File: config.mk
export PLATFORM = asap7
export DESIGN_NAME = instruction_fetch_unit
export DESIGN_NICKNAME = d
export VERILOG_FILES = /design/src/rtl/cpu_fetch_pkg.sv /design/src/rtl/next_pc_calc.sv /design/src/rtl/instruction_fetch_unit.sv
export SDC_FILE = /design/constraint.sdc
export NUM_CORES = 1
export LEC_CHECK = 0
export BUFFER_PORTS_ARGS = -buffer_cell BUFx4_ASAP7_75t_R
export CAP_MARGIN = 20
export CORE_MARGIN = 1.2
export CORE_UTILIZATION = 55
export CORNER = TC
export CTS_CLUSTER_DIAMETER = 8
export DETAILED_ROUTE_END_ITERATION = 7
export GPL_ROUTABILITY_DRIVEN = 0
export HOLD_SLACK_MARGIN = 6.0
export PLACE_DENSITY = 0.87
export SLEW_MARGIN = 20
export SYNTH_ARGS = -nofsm -noshare
export SYNTH_HDL_FRONTEND = slang
export SYNTH_SLANG_ARGS = --single-unit
export TNS_END_PERCENT = 10
File: constraint.sdc
# times in ps, capacitances in fF
create_clock -name CLK -period 610 [get_ports CLK]
set_clock_uncertainty 15 [all_clocks]
set_input_delay 91.5 -clock CLK [delete_from_list [all_inputs] [get_ports CLK]]
set_output_delay 91.5 -clock CLK [all_outputs]
set_load 3 [all_outputs]
File: src/rtl/cpu_fetch_pkg.sv
// cpu_fetch_pkg: next-PC select codes, fetch FSM states and instruction size
package cpu_fetch_pkg;
  localparam logic [1:0] PC_SEQ    = 2'b00;
  localparam logic [1:0] PC_BRANCH = 2'b01;
  localparam logic [1:0] PC_JUMP   = 2'b10;
  localparam logic [1:0] PC_REG    = 2'b11;
  localparam int INSTR_BYTES = 4;
  typedef enum logic [1:0] {S_IDLE, S_WAIT, S_VALID, S_FAULT} fetch_state_t;
endpackage

File: src/rtl/next_pc_calc.sv
// next_pc_calc: combinational next-PC selection (seq, branch, jump, register)
//   in:  pc, pc_src, imm16 (word offset), j_target, reg_target
//   out: next_pc, pc_plus4
module next_pc_calc
  import cpu_fetch_pkg::*;
(
  input  logic [31:0] pc,
  input  logic [1:0]  pc_src,
  input  logic [15:0] imm16,
  input  logic [25:0] j_target,
  input  logic [31:0] reg_target,
  output logic [31:0] next_pc,
  output logic [31:0] pc_plus4
);
  logic [31:0] br_off;
  assign pc_plus4 = pc + 32'(INSTR_BYTES);
  assign br_off   = {{14{imm16[15]}}, imm16, 2'b00};
  always_comb
    next_pc = pc_src == PC_SEQ    ? pc_plus4 :
              pc_src == PC_BRANCH ? pc_plus4 + br_off :
              pc_src == PC_JUMP   ? {pc_plus4[31:28], j_target, 2'b00} :
                                    reg_target;
endmodule

File: src/rtl/instruction_fetch_unit.sv
// instruction_fetch_unit: PC owner and IR latch for a big-endian instruction memory
//   in:  CLK, Reset (async), FetchReq, IRAck, PCWrite, PCSrc, Imm16, JTarget, RegTarget, IDataIn
//   out: IAddr (=PC), IR, IRValid, PC, PCPlus4, Busy (in WAIT), Fault (sticky bad fetch)
module instruction_fetch_unit
  import cpu_fetch_pkg::*;
#(
  parameter logic [31:0] RESET_PC  = 32'h0,
  parameter int          MEM_BYTES = 128,
  parameter int          MEM_WAIT  = 0
) (
  input  logic        CLK,
  input  logic        Reset,
  input  logic        FetchReq,
  input  logic        IRAck,
  input  logic        PCWrite,
  input  logic [1:0]  PCSrc,
  input  logic [15:0] Imm16,
  input  logic [25:0] JTarget,
  input  logic [31:0] RegTarget,
  input  logic [31:0] IDataIn,
  output logic [31:0] IAddr,
  output logic [31:0] IR,
  output logic        IRValid,
  output logic [31:0] PC,
  output logic [31:0] PCPlus4,
  output logic        Busy,
  output logic        Fault
);
  localparam logic [31:0] LAST_ADDR = 32'(MEM_BYTES - INSTR_BYTES);
  fetch_state_t state_q, state_d;
  logic [3:0]  cnt_q, cnt_d;
  logic [31:0] pc_q, pc_d, ir_q, ir_d, next_pc;
  logic        ir_valid_q, ir_valid_d, busy_q, busy_d, fault_q, fault_d, legal;
  next_pc_calc u_next_pc (
    .pc        (pc_q),
    .pc_src    (PCSrc),
    .imm16     (Imm16),
    .j_target  (JTarget),
    .reg_target(RegTarget),
    .next_pc   (next_pc),
    .pc_plus4  (PCPlus4)
  );
  assign legal = pc_q[1:0] == 2'b00 && pc_q <= LAST_ADDR;
  always_comb begin
    state_d    = state_q;
    cnt_d      = cnt_q;
    pc_d       = pc_q;
    ir_d       = ir_q;
    ir_valid_d = ir_valid_q;
    case (state_q)
      S_IDLE: begin
        if (PCWrite) pc_d = next_pc;
        else if (FetchReq) begin
          state_d = legal ? S_WAIT : S_FAULT;
          cnt_d   = 4'(MEM_WAIT);
        end
      end
      S_WAIT: begin
        if (cnt_q != 4'd0) cnt_d = cnt_q - 4'd1;
        else begin
          ir_d       = IDataIn;
          ir_valid_d = 1'b1;
          state_d    = S_VALID;
        end
      end
      S_VALID: begin
        if (PCWrite) pc_d = next_pc;
        if (IRAck) begin
          ir_valid_d = 1'b0;
          cnt_d      = 4'(MEM_WAIT);
          state_d    = !(FetchReq && !PCWrite) ? S_IDLE : legal ? S_WAIT : S_FAULT;
        end
      end
      default: ir_valid_d = 1'b0;
    endcase
    busy_d  = state_d == S_WAIT;
    fault_d = state_d == S_FAULT;
  end
  always_ff @(posedge CLK or posedge Reset)
    if (Reset) begin
      state_q    <= S_IDLE;
      cnt_q      <= 4'd0;
      pc_q       <= RESET_PC;
      ir_q       <= 32'h0;
      ir_valid_q <= 1'b0;
      busy_q     <= 1'b0;
      fault_q    <= 1'b0;
    end else begin
      state_q    <= state_d;
      cnt_q      <= cnt_d;
      pc_q       <= pc_d;
      ir_q       <= ir_d;
      ir_valid_q <= ir_valid_d;
      busy_q     <= busy_d;
      fault_q    <= fault_d;
    end
  assign IAddr   = pc_q;
  assign PC      = pc_q;
  assign IR      = ir_q;
  assign IRValid = ir_valid_q;
  assign Busy    = busy_q;
  assign Fault   = fault_q;
endmodule

## Word level (Yosys, flattened, before mapping)

Index checks and enable logic that the tools add are counted.

- Bits in registers: 73
- Input port bits: 113
- Output and inout bits: 131
- Word-level logic and storage cells: 55

- Add/sub/neg operators: 3
- Order comparisons: 1
- Equal/unequal tests: 11
- Muxes and demuxes: 18
- Bitwise operators: 2
- Reductions and logical operators: 13

Operators by type and width:

| operator | number |
|---|---|
| $mux W32 | 3 |
| $add A32 B3 Y32 const B | 1 |
| $add A32 B32 Y32 | 1 |
| $le A32 B7 Y1 const B | 1 |
| $mux W4 | 4 |
| $mux W2 | 6 |
| $pmux W4 S3 | 1 |
| $ne A2 B2 Y1 const B | 5 |
| $eq A2 B1 Y1 const B | 3 |
| $eq A2 B2 Y1 const B | 3 |
| $logic_not A2 Y1 | 3 |
| $pmux W2 S3 | 1 |
| $reduce_and A5 Y1 | 1 |
| $reduce_and A2 Y1 | 2 |
| $reduce_bool A4 Y1 | 1 |
| $sub A4 B1 Y4 const B | 1 |
| $pmux W1 S3 | 1 |
| $reduce_and A3 Y1 | 1 |
| $reduce_bool A3 Y1 | 1 |
| $logic_and A1 B1 Y1 | 2 |
| $mux W1 | 2 |
| $not A1 Y1 | 2 |
| $reduce_or A2 Y1 | 1 |
| $logic_not A1 Y1 | 1 |

## Longest topological paths before layout

Gate-level depths: netlist of run 1.

- Depth after elaboration: 7
- Depth in mapped cells: 13
- Depth with buffers taken out: 12

## Hierarchy

A second synthesis of run 1 with hierarchy kept.

- Cell total of the unflattened synthesis: 868
- Area, all modules: 105.384 um2

Modules (own cells, without submodules):

| module | instances | cells an instance | area each (um2) | sequential area each (um2) |
|---|---|---|---|---|
| next_pc_calc | 1 | 502 | 53.742 | 0.000 |
| instruction_fetch_unit | 1 | 366 | 51.642 | 27.673 |

## Worst setup path before layout of run 1

No wires, ideal clock.

- Path type: register -> register
- From: register pc_q[2], in the netlist IAddr[2]
- To: register pc_q[29], in the netlist IAddr[29]
- Library setup time: 20.8 ps
- Arrival: 498.9 ps
- Data required time: 574.2 ps
- Path slack: 75.3 ps
- Cell stages (with the launch flop): 14
- Buffers on the path: 1
- Clock period less this slack: 534.7 ps
- Cells stage by stage: DFFASRHQNx1 > BUFx2 > XNOR2x2 > FAx1 > FAx1 > AOI221x1 > OAI22x1 > AO211x2 > AO211x2 > AO211x2 > AO21x1 > AO32x1 > XNOR2x1 > AO32x2

- Cells in the longest elaborated chain, start to end: 4
- Elaborated cells on any way between the ends: 5
- Classes of those cells: add/sub (2); mux (3)

Ends and longest elaborated chain:

| element | RTL line | text |
|---|---|---|
| start, declared | instruction_fetch_unit.sv:32 | `logic [31:0] pc_q, pc_d, ir_q, ir_d, next_pc;` |
| start signal, assigned | instruction_fetch_unit.sv:91 | `pc_q <= pc_d;` |
| $add A32 B3 Y32 * | next_pc_calc.sv:16 | `assign pc_plus4 = pc + 32'(INSTR_BYTES);` |
| $add A32 B32 Y32 / $mux W32 (equally long branches) | next_pc_calc.sv:20, next_pc_calc.sv:21 |  |
| $mux W32 | next_pc_calc.sv:20 | `pc_src == PC_BRANCH ? pc_plus4 + br_off :` |
| $mux W32 * | next_pc_calc.sv:19 | `next_pc = pc_src == PC_SEQ ? pc_plus4 :` |

Mark *: on every way between the ends. The rest lies on a longest branch, timed or not.
A chain may end at the register's enable or synchronous reset.

## Worst setup path in the final report of run 1

- From: register pc_q[9], in the netlist IAddr[9]
- To: output port PCPlus4[31]

- Cells in the longest elaborated chain, start to end: 1

Ends and longest elaborated chain:

| element | RTL line | text |
|---|---|---|
| $add A32 B3 Y32 | next_pc_calc.sv:16 |  |
| end, declared | instruction_fetch_unit.sv:25 | `output logic [31:0] PCPlus4,` |

No other way between the ends.

==> results.md, run 1 <==
- The post-synthesis async set-or-reset flop share is 1.00.
- The chip width is 17.1 um.
- The fraction of synthesized cell area taken by the top area cell type is 0.232.
- The total I/O pin count is 244.
- In this run the worst path has a maximum fanout of 14.
- Sorting the synthesized cells by area gives the leading types as DFFASRHQNx1_ASAP7_75t_R 23%, AO21x1_ASAP7_75t_R 8.8%, XNOR2x2_ASAP7_75t_R 6.7%.
- The cell with the biggest individual delay on the critical path is DFFASRHQNx1_ASAP7_75t_R.
- The signal on the critical path passes through OR4x2 > OR3x2 > OR3x1 > OR3x2 > OR3x1 > XNOR2x2 > BUFx4.
- The number of instances in the synthesized netlist is 996.
- The worst reg-to-reg setup slack is 61 ps.
- The count of port buffers added during placement is 243.
- The first global-routing pass estimated 5.05 mm of wire.
- The pre-antenna-repair detailed-routing pass consisted of 4 iterations.
- In this run, the number of DRC markers left after iteration 0 of detailed routing was 305.
- Max-cap violations in this run came to 0.
- Summing over every cut layer, the via total after detailed routing is 10700.
- In the layout the commonest cells are 252 x BUFx4_ASAP7_75t_R, 120 x AO21x1_ASAP7_75t_R, 107 x INVx1_ASAP7_75t_R, 73 x DFFASRHQNx1_ASAP7_75t_R, 73 x TIEHIx1_ASAP7_75t_R.
- Power spread over the standard cell area amounts to 1800 nW/um2.
- The count of antenna diodes in the layout is 0.
- The maximum frequency from static timing analysis is 1.68 GHz.
- The kind of path behind the tightest hold check is primary input to flip-flop.
- The run finished with clean final reports.
- In this design, the largest share of critical-path delay is due to simple AND/OR/NAND/NOR gates.
- The largest buffer count on any clock path is 2.
- Summed over all nets, the half-perimeter wirelength after detailed placement is 2.57 mm.
- For the worst setup path, the data required time is 503 ps.
- The final-layout worst hold slack is 33.7 ps.
- The clock transition time at the flip-flop clock pins of the worst setup and hold paths is 30 ps.
- Synthesis instantiated 50 different standard cells from the library.
- For this run, the number of Yosys warnings is 1.
- Counting buffers and inverters, the worst setup path is 7 cells deep.
- For this run, the slowest stage of the critical path takes 84 ps.
- Among all flip-flop cells after synthesis, the most frequent one is DFFASRHQNx1_ASAP7_75t_R.
- The sequential area share after synthesis is 0.232.
- The count of standard-cell rows is 53.
- The critical path class is flip-flop to output pin.
- Across the VDD grid, the largest voltage drop is 0.000890 V.
- The effective utilization at floorplan is 0.569.
- The startpoint of the worst register-to-register path is IAddr[3].
- Data arrives at the worst endpoint at 489 ps.
- The number of vias per cell after detailed routing is 7.93.
- The final routed DRC violation total is 0.
- Counting cells, the worst reg-to-reg path comes to 12.
- The floorplan step defined a die boundary enclosing 293 um2.
- The number of setup violations in the final report is 0.
- The via count of the first global-routing pass is 9460.
- The critical path buffer and inverter count is 1.
- Counting every sink on the clock net gives 73.
- The number of hold violations in the final report is 0.
- The utilization of the core after routing is 0.695.
- The worst register-to-register path ends at IAddr[29].
- The final count of pins violating max slew is 0.
- The number of synthesized register bits is 73.
- STA classifies the critical path endpoint as an output pin.
- The share of the clock period used by the worst path after layout is 0.976.
- The accumulated negative setup slack is 0 ps.
- For the pin with the worst max-slew slack, the measured transition is 231 ps.
- The net count reported at finish is 1351.
- The buffer cell driving the clock tree root is BUFx4_ASAP7_75t_R.
- Summing every instance area after synthesis gives 119 um2.
- The worst setup path is launched from a flip-flop.
- TritonCTS built the clock tree.
- The worst setup path startpoint is IAddr[9].
- The clock buffer count from CTS is 9.
- The time the final worst path needs with I/O delays and setup is 595 ps.
- The number of routed nets with antenna violations is 0.
- CTS built an H-tree with a depth of 3.
- From synthesis to final layout, the design area changed by 22.3%.
- Setup repair after global routing left no endpoint under its margin.
- After detailed routing, the average wire length per cell comes to 2.45 um.
- Of all cell types, the one taking the most synthesized area is DFFASRHQNx1_ASAP7_75t_R.
- Of the cells placed in the final design, the portion with a size suffix greater than 1 is 0.463.
- The clock latency on the worst-skew pair is 68 ps.
- Leaving out fill and tap cells, the most frequent cell in the layout is BUFx4_ASAP7_75t_R.
- The reported leakage power is 144 nW.
- The post-synthesis area per instance is 0.120 um2.
- The core area is 209 um2.
- For this run the aggregate overflow at the end of global routing stands at 0.
- The worst pin sits at a relative slew slack of 0.278.
- The y dimension of the die is 17.1 um.
- The global-route usage over all layers is 0.131.
- The critical path ends at PCPlus4[31].
- Entering global routing, the biggest net connects 53 pins.
- Wires add up to 3.30 mm.
-- routing by layer --
metal / vias to the layer above / track usage / routed length, um
M3: 1012 / 0.252 / 1530
M1: 3865 / - / -
M2: 5633 / 0.310 / 1120
M6: 0 / 0 / 0
M5: 0 / 0.0390 / 146
M7: - / 0 / 0
M4: 165 / 0.0409 / 503
-- cells by family (layout without fill, tap and decap cells) --
group / count (synthesis) / count (layout) / synth area share
flip-flops: 73 / 73 / 0.232
XOR/XNOR: 62 / 62 / 0.0844
adder cells (fa/ha/maj): 5 / 5 / 0.00674
AO/OA/AOI/OAI: 344 / 344 / 0.336
other: 1 / 73 / 0.000367
buffers and inverters: 212 / 385 / 0.106
AND/OR/NAND/NOR: 299 / 299 / 0.234
-- cell type report --
class | count | area, um2
Clock buffer | 9 | 0.919
Clock inverter | 7 | 0.991
Fill cell | 1118 | 63.8
Inverter | 110 | 4.86
Multi-Input combinational cell | 710 | 78.7
Sequential cell | 73 | 27.7
Tap cell | 106 | 3.09
Tie cell | 73 | 3.19
Timing Repair Buffer | 259 | 26.2
-- power breakdown --
part / leakage [nW] / switching, mW / internal [mW] / total [mW]
clock network: 2.07 / 0.0649 / 0.0345 / 0.0994
registers: 11.0 / 0 / 0.0825 / 0.0825
logic: 131 / 0.0371 / 0.0429 / 0.0802
-- synth_stat cells (8+ instances only) --
cell                       n
AO21x1_ASAP7_75t_R       120
INVx1_ASAP7_75t_R        108
BUFx2_ASAP7_75t_R         91
DFFASRHQNx1_ASAP7_75t_R   73
OA21x2_ASAP7_75t_R        69
AND2x2_ASAP7_75t_R        63
NAND2x1_ASAP7_75t_R       56
XNOR2x2_ASAP7_75t_R       50
OR3x1_ASAP7_75t_R         38
OR2x2_ASAP7_75t_R         33
AND3x1_ASAP7_75t_R        30
OA211x2_ASAP7_75t_R       29
NOR2x1_ASAP7_75t_R        28
AO32x1_ASAP7_75t_R        19
AOI21x1_ASAP7_75t_R       16
OAI21x1_ASAP7_75t_R       14
OR4x1_ASAP7_75t_R         14
AO211x2_ASAP7_75t_R       11
AO221x1_ASAP7_75t_R       11
AND4x1_ASAP7_75t_R        10
AO22x1_ASAP7_75t_R         8
AOI22x1_ASAP7_75t_R        8
-- worst min-delay path by stage --
stage,start,to,cells past startpoint,slack [ps]
2_1_floorplan,cnt_q[3],cnt_q[3],1,41
3_3_place_gp,cnt_q[3],cnt_q[3],1,43
3_5_place_dp,cnt_q[3],cnt_q[3],1,44
4_1_cts,IDataIn[12],IR[12],2,33
5_1_grt,IDataIn[20],IR[20],2,29
6_report,IDataIn[12],IR[12],2,34
-- through the flow --
step | cell area [um2] | power [mW] | setup slack (ps) | std cells
6_report | 146 | 0.262 | 14.9 | 1347
3_5_place_dp | 144 | 0.165 | 54.3 | 1330
4_1_cts | 146 | 0.262 | 6.10 | 1347
2_1_floorplan | 122 | 0.139 | 75.3 | 1068
3_3_place_gp | 144 | 0.164 | 63.1 | 1330
5_1_grt | 146 | 0.270 | 2.47 | 1347
-- flip-flops by register name, indices dropped and copies added, names as in the netlist --
signal	flops
IAddr	32
IR	32
Busy	1
cnt_q	4
IRValid	1
state_q	2
Fault	1
-- what timing repair did --
action,in CTS,in global routing
gates resized for setup,0,1
cloned,0,0
setup endpoints to repair,1,2
pin swaps,0,0
setup buffers,1,0
hold buffers,0,0
Note: power is estimated with default switching activity, not from simulation.
==> run 2, diff against run 1 <==
--- a/config.mk
+++ b/config.mk
@@ -7,14 +7,14 @@
 export LEC_CHECK = 0
 export BUFFER_PORTS_ARGS = -buffer_cell BUFx4_ASAP7_75t_R
 export CAP_MARGIN = 20
-export CORE_MARGIN = 1.2
-export CORE_UTILIZATION = 55
+export CORE_MARGIN = 2
+export CORE_UTILIZATION = 50
 export CORNER = TC
 export CTS_CLUSTER_DIAMETER = 8
 export DETAILED_ROUTE_END_ITERATION = 7
 export GPL_ROUTABILITY_DRIVEN = 0
 export HOLD_SLACK_MARGIN = 6.0
-export PLACE_DENSITY = 0.87
+export PLACE_DENSITY = 0.84
 export SLEW_MARGIN = 20
 export SYNTH_ARGS = -nofsm -noshare
 export SYNTH_HDL_FRONTEND = slang
==> constraint.sdc (replaced) <==
# times in ps, capacitances in fF
create_clock -name CLK -period 510 [get_ports CLK]
set_clock_uncertainty 15 [all_clocks]
set_input_delay 76.5 -clock CLK [delete_from_list [all_inputs] [get_ports CLK]]
set_output_delay 76.5 -clock CLK [all_outputs]
set_load 3 [all_outputs]
==> run 2 against run 1 <==
Compared with the run above: the run now ends with setup timing unresolved; cell count is 3.9% higher; via count rose by 2.0%; worst setup slack lost 16 ps; cell area is 3.3% higher; routed wire length up 8.1%; critical path type unchanged; largest cell class unchanged.
==> results.md, run 2 (synthesis results as in run 1) <==
- STA classifies the critical path startpoint as a flip-flop.
- Measured along the y axis, the die boundary spans 19.4 um.
- The clock buffer count from CTS is 9.
- The later pin in the worst-skew pair is clocked with a latency of 68 ps.
- The number of hold violations in the final report is 0.
- The initialized floorplan defines 56 standard-cell rows.
- The areal power density over the cells is 2080 nW/um2.
- The initial DRC count is 300.
- The most common library cell in the layout ignoring fill and taps is BUFx4_ASAP7_75t_R.
- The part of the power in registers is 0.315.
- From synthesis to final layout, the design area changed by 26.4%.
- The global-route usage over all layers is 0.108.
- The core area is 232 um2.
- The power share of the combinational group is 0.310.
- The first global-routing pass estimated 5.31 mm of wire.
- Using the TritonRoute via totals, the vias-per-cell ratio works out to 7.78.
- Among cell families on the critical path, the largest total delay comes from simple AND/OR/NAND/NOR gates.
- 244 I/O pins were placed.
- The clock transition time at the flip-flop clock pins of the worst setup and hold paths is 30 ps.
- The final reports fail on setup timing.
- The power share of the clock group is 0.375.
- The largest buffer count on any clock path is 2.
- The utilization of the core after routing is 0.649.
- The number of maximum-capacitance violations is 0.
- The floorplan step defined a die boundary enclosing 378 um2.
- The actual transition at the worst max-transition pin is 200 ps.
- Summed over all cells, the static leakage comes to 154 nW.
- The critical path class is flip-flop to output pin.
- The final count of pins violating max slew is 0.
- For this design, the slowest cell found on the critical path is DFFASRHQNx1_ASAP7_75t_R.
- The kind of path behind the tightest hold check is primary input to asynchronous set/reset pin.
- The maximum number of pins on one net before global-route repair is 58.
- The critical path goes through OR4x2 > OR3x2 > OR3x1 > OR3x2 > OR3x1 > XNOR2x2 > BUFx4.
- For this run, the post-layout net count is 1398.
- The number of routed nets with antenna violations is 0.
- The routed wire length per instance is 2.55 um.
- The H-tree generated during clock tree synthesis spans 3 levels.
- The initial utilization of the core area, before any placement, comes to 0.513.
- Clock tree synthesis selected as its root buffer the cell BUFx4_ASAP7_75t_R.
- The repair_antennas step left the layout with diodes totalling 0.
- OpenSTA, run right after detailed placement, puts the worst setup slack at 2.29 ps.
- Of all nets on the critical path, the largest fanout is 4.
- The time the final worst path needs with I/O delays and setup is 511 ps.
- The tightest hold path in the finished design has a slack of 12.5 ps.
- In this run the tool buffered the top-level ports with 243 buffer cells.
- On the worst path, the slowest cell contributes a delay of 69 ps.
- Global routing finished with a remaining overflow of 0.
- The final routed DRC violation total is 0.
- Static timing analysis puts the maximum clock frequency at 1.96 GHz.
- Once detailed placement completed, the half-perimeter wirelength came to 2.82 mm.
- The reported net switching power is 0.122 mW.
- In the post-route analysis, the smallest setup slack over all paths is -0.859 ps.
- Together, buffers and inverters on the worst path number 1.
- Data arrives at the worst endpoint at 419 ps.
- The overall power consumption is 0.314 mW.
- The first-pass iteration count of the detailed router is 4.
- The critical path endpoint category is an output pin.
- Across the VDD grid, the largest voltage drop is 0.00102 V.
- In the layout the commonest cells are 251 x BUFx4_ASAP7_75t_R, 120 x AO21x1_ASAP7_75t_R, 107 x INVx1_ASAP7_75t_R, 73 x DFFASRHQNx1_ASAP7_75t_R, 73 x TIEHIx1_ASAP7_75t_R.
- Setup repair after global routing could not meet its margin everywhere.
- Headroom to the max-slew limit came out at 0.376.
- The chip width is 19.4 um.
- The TritonCTS sink count is 73.
- For this block, the via count after detailed routing is 10900.
- Dividing the final minimum period by the clock period gives 1.00.
- The cell internal power dissipation is 0.192 mW.
- In the final timing run, aggregate negative setup slack is -0.859 ps.
- The required time of the critical path is 419 ps.
- The aggregate routed wire length is 3.57 mm.
- The via count of the first global-routing pass is 9481.
- Of the total power, the share spent switching nets is 0.387.
- The TritonCTS clock tree is built.
- The fraction of final layout cells with drive strength greater than 1 is 0.484.
- The flow ran to the end, but the final reports show violations.
- The number of setup violations in the final report is 1.
run 2: per-stage QoR:
| step | instance area (um2) | std cells |
|---|---|---|
| detailed placement | 147 | 1369 |
| CTS | 150 | 1393 |
| global route | 150 | 1400 |
| finish | 150 | 1400 |
| global placement | 147 | 1369 |
| floorplan | 122 | 1068 |
run 2: per-layer routing:
layer	routed length, um	GRT usage	vias up
M7	0	0	-
M6	0	0	2
M5	199	0.0384	2
M4	523	0.0406	171
M3	1660	0.210	947
M2	1180	0.240	5809
M1	-	-	3957
run 2: repair_timing:
item	4_1_cts	5_1_grt
setup buffers	8	7
pin swaps	7	11
gates resized for setup	5	1
endpoints found under the setup margin	13	11
hold buffers	0	0
run 2: power by group through the flow:
stage          clock, mW  combinational [mW]  sequential, mW
2_1_floorplan          0              0.0637           0.102
3_3_place_gp           0              0.0954           0.102
3_5_place_dp           0              0.0960           0.102
4_1_cts            0.118              0.0964          0.0988
5_1_grt            0.123               0.101          0.0987
6_report           0.118              0.0973          0.0987
run 2: final cells by class:
type | instances | area (um2)
clock buffers | 9 | 0.919
multi-input cells | 710 | 78.9
repair buffers | 306 | 30.5
well taps | 112 | 3.27
inverters | 110 | 4.86
flip-flops and latches | 73 | 27.7
tie cells | 73 | 3.19
fillers | 1247 | 81.4
clock inverters | 7 | 1.17
run 2: worst register-to-register path: stages (launching register included):
cell and delay [ps]:
DFFASRHQNx1_ASAP7_75t_R 69, BUFx3_ASAP7_75t_R 29, XNOR2x2_ASAP7_75t_R 35, FAx1_ASAP7_75t_R 31
FAx1_ASAP7_75t_R 42, BUFx3_ASAP7_75t_R 30, NOR2x1_ASAP7_75t_R 11, OAI22x1_ASAP7_75t_R 20
AO211x2_ASAP7_75t_R 34, AO211x2_ASAP7_75t_R 35, AO211x2_ASAP7_75t_R 33, AO21x1_ASAP7_75t_R 25
AO32x1_ASAP7_75t_R 32, XNOR2x1_ASAP7_75t_R 25, AO32x2_ASAP7_75t_R 28
run 2: worst paths after layout:
| kind | start | endpoint | slack [ps] | cells past startpoint |
|---|---|---|---|---|
| worst min-delay path | Reset | IAddr[25] | 12 | 2 |
| worst max-delay path | IAddr[4] | PCPlus4[31] | -0.9 | 7 |
| min in group CLK | IDataIn[8] | IR[8] | 18 | 2 |
| max in group asynchronous | Reset | IAddr[9] | 334 | 3 |
| worst max register to register | IAddr[3] | IAddr[29] | 0.2 | 14 |
| worst min register to register | cnt_q[3] | cnt_q[3] | 44 | 1 |
==> run 3, diff against run 2 <==
--- a/config.mk
+++ b/config.mk
@@ -10,6 +10,7 @@
 export CORE_MARGIN = 2
 export CORE_UTILIZATION = 50
 export CORNER = TC
+export CTS_BUF_LIST = BUFx16f_ASAP7_75t_R
 export CTS_CLUSTER_DIAMETER = 8
 export DETAILED_ROUTE_END_ITERATION = 7
 export GPL_ROUTABILITY_DRIVEN = 0
==> run 3 against run 2 <==
Compared with the run above: the flow now finishes without violations; routed wire length increased by 0.20%; non-clock buffer count shrank 3; cell count decreased by 0.21%; global-route usage hardly changed; sequential power about the same; cell area up 1.0%; first-iteration DRC count increased by 13%; register-to-register slack better by 5 ps; clock power is 86% higher; largest cell class unchanged; largest power group unchanged.
==> results.md, run 3 (synthesis results as in run 1) <==
- The flow ran to the end, and the final reports show no timing, DRC or antenna violations.
- The first global-routing pass estimated 5.32 mm of wire.
- The number of routed nets with antenna violations is 0.
- For this design the total switching power over the nets is 0.135 mW.
- The number of H-tree levels is 3.
- The worst reg-to-reg setup slack is 5 ps.
- After clock tree synthesis, the flow added hold-fix buffers numbering 0.
- Setup repair after global routing could not meet its margin everywhere.
- The area added between synthesis and finish is 27.7%.
- The number of setup violations in the final report is 0.
- Power spread over the standard cell area amounts to 2750 nW/um2.
- The via count of the first global-routing pass was 9526.
- The timing endpoint of the critical path is IAddr[29].
- The initial utilization of the core area, before any placement, comes to 0.513.
- The part of the power in registers is 0.240.
- The final count of pins violating max slew was 0.
- For the pin with the worst max-slew slack, the measured transition is 196 ps.
- The final worst setup slack is 4.89 ps.
- In the routed layout, each cell is associated on average with a via count of 7.75.
- The required time of the critical path is 537 ps.
- The largest fanout of any net on the critical path is 18.
- The endpoint identified for the worst register-to-register timing path is IAddr[29].
- For this run, the top clock speed supported by timing is 1.98 GHz.
- Summed over all layers, the routed wires come to 3.58 mm.
- Summed over all cells, the static leakage comes to 157 nW.
- The arrival time of data at the critical path endpoint is 532 ps.
- Clock-pin slew was measured on the worst setup and hold paths at 12 ps.
- The first-pass iteration count of the detailed router is 4.
- The count of port buffers added during placement is 243.
- Of the cells placed in the final design, the portion with a size suffix greater than 1 is 0.482.
- The net count reported at finish is 1395.
- Across the run, the number of max-cap violations was 0.
- The final standard cell count with taps included and fillers excluded is 1397.
- The count of antenna diodes in the layout is 0.
- The count of standard-cell rows is 56.
- The critical path class is flip-flop to flip-flop.
- Summed over all layers, the global routing overflow is 0.
- TritonCTS created 9 clock buffers.
- The cell repeated most along the worst path is AO211x2_ASAP7_75t_R.
- For this design, the slowest cell found on the critical path is DFFASRHQNx1_ASAP7_75t_R.
- The worst relative slew slack is 0.389.
- The maximum number of pins on one net before global-route repair is 58.
- The buffer cell driving the clock tree root is BUFx16f_ASAP7_75t_R.
- The overall power consumption is 0.418 mW.
- The final routed DRC violation total is 0.
- The area of the die is 378 um2.
- The logic depth of the worst path, buffers included is 13.
- The top cell family by delay on the critical path is compound AO/OA/AOI/OAI gates.
- The TritonCTS sink count is 73.
- Leaving out fill and tap cells, the most frequent cell in the layout is BUFx4_ASAP7_75t_R.
- Across every metal layer, demand over resource in global routing totals 0.108.
- The clock latency on the worst-skew pair is 50 ps.
- The initial DRC count is 339.
- The worst setup path is captured at a flip-flop.
- The HPWL after detailed placement is 2.82 mm.
- The floorplan step set the die height to 19.4 um.
- STA classifies the critical path startpoint as a flip-flop.
- Across all layers, the routed design uses 10800 vias.
- The chip width is 19.4 um.
- Of the total power, the clock network draws 0.527.
- The worst register-to-register path begins at IAddr[3].
- Dividing the detail-routed wire length by the instance count gives 2.56 um.
- The total I/O pin count is 244.
- Measured in cells, the most critical reg-to-reg path has a length of 13.
- The worst vdd rail ir drop is 0.00244 V.
- TritonCTS built the clock tree.
- The critical path buffer and inverter count is 3.
- Walking the worst path, the cells encountered are BUFx3 > BUFx3 > OR5x1 > BUFx6f > XNOR2x2 > XNOR2x2 > AO211x2 > AO211x2 > AO211x2 > AO21x1 > AO32x1 > XNOR2x1 > AO32x2.
- In this run the standard cell core region covers 232 um2.
- Of the total power, the share spent switching nets is 0.323.
- Once placement completed, the tool counted placed cells totaling 1369.
- The pre-CTS worst setup slack is 2.29 ps.
- The kind of path behind the tightest hold check is primary input to asynchronous set/reset pin.
- Measured on the finished design, the core utilization comes to 0.656.
- The delay of the slowest cell on the worst path is 64 ps.
- The internal power of the cells totals 0.283 mW.
- In the layout the commonest cells are 243 x BUFx4_ASAP7_75t_R, 119 x AO21x1_ASAP7_75t_R, 107 x INVx1_ASAP7_75t_R, 73 x DFFASRHQNx1_ASAP7_75t_R, 73 x TIEHIx1_ASAP7_75t_R.
- The time the final worst path needs with I/O delays and setup is 505 ps.
- The worst setup path startpoint is IAddr[3].
- The share of the clock period used by the worst path after layout is 0.990.
- Of the total power, combinational logic draws 0.233.
- The number of hold violations in the final report is 0.
- The clock passes through at most 2 buffers.
run 3: cell count changes in the layout (fill, tap and decap cells not counted), sizes merged:
cell | previous run | this run
BUF | 315 | 312
run 3: repair_timing:
action,CTS,global route
pin swaps,2,11
hold endpoints to repair,0,0
setup endpoints to repair,8,10
gates resized for setup,2,2
setup buffers,3,9
gates cloned,0,0
run 3: final cells by class:
| type | count | area, um2 |
|---|---|---|
| Fill cell | 1235 | 79.8 |
| Multi-Input combinational cell | 710 | 78.8 |
| Timing Repair Buffer | 303 | 30.2 |
| Sequential cell | 73 | 27.7 |
| Inverter | 110 | 4.86 |
| Tap cell | 112 | 3.27 |
| Tie cell | 73 | 3.19 |
| Clock buffer | 9 | 2.89 |
| Clock inverter | 7 | 1.17 |
run 3: how the worst min path moves through the flow:
stage / endpoint / cells after the start / start
floorplan: cnt_q[3] / 1 / cnt_q[3]
global placement: cnt_q[3] / 1 / cnt_q[3]
detailed placement: cnt_q[3] / 1 / cnt_q[3]
CTS: IAddr[25] / 2 / Reset
global route: IAddr[24] / 2 / Reset
finish: IAddr[24] / 2 / Reset
run 3: power groups by stage:
stage	Sequential [mW]	Combinational, mW	Clock, mW
2_1_floorplan	0.102	0.0637	0
3_3_place_gp	0.102	0.0954	0
3_5_place_dp	0.102	0.0960	0
4_1_cts	0.100	0.0963	0.222
5_1_grt	0.100	0.101	0.227
6_report	0.100	0.0974	0.220
run 3: metrics by stage:
| step | cell area [um2] | hold WS, ps | TNS [ps] |
|---|---|---|---|
| after floorplan | 122 | 41.0 | -19.4 |
| after global placement | 147 | 43.3 | 0 |
| after detailed placement | 147 | 43.5 | 0 |
| after CTS | 151 | 35.6 | -0.558 |
| after global routing | 152 | 36.0 | -5.71 |
| final | 152 | 35.7 | 0 |
run 3: metal layers:
metal  up-vias  routed length, um  global-route usage
M1        3952                  -                   -
M2        5788               1210               0.239
M3         916               1670               0.211
M4         169                498              0.0396
M5           2                201              0.0403
M6           2                  0                   0
M7           -                  0                   0
run 3: worst reg2reg max path: cells and delay by family, from the launching register on:
| kind | cells | stage delay (ps) |
|---|---|---|
| AOI/OAI and AO/OA | 6 | 189 |
| xor gates and xnor gates | 3 | 102 |
| buffers and inverters | 3 | 82 |
| DFF | 1 | 64 |
| and+or+nand+nor | 1 | 47 |
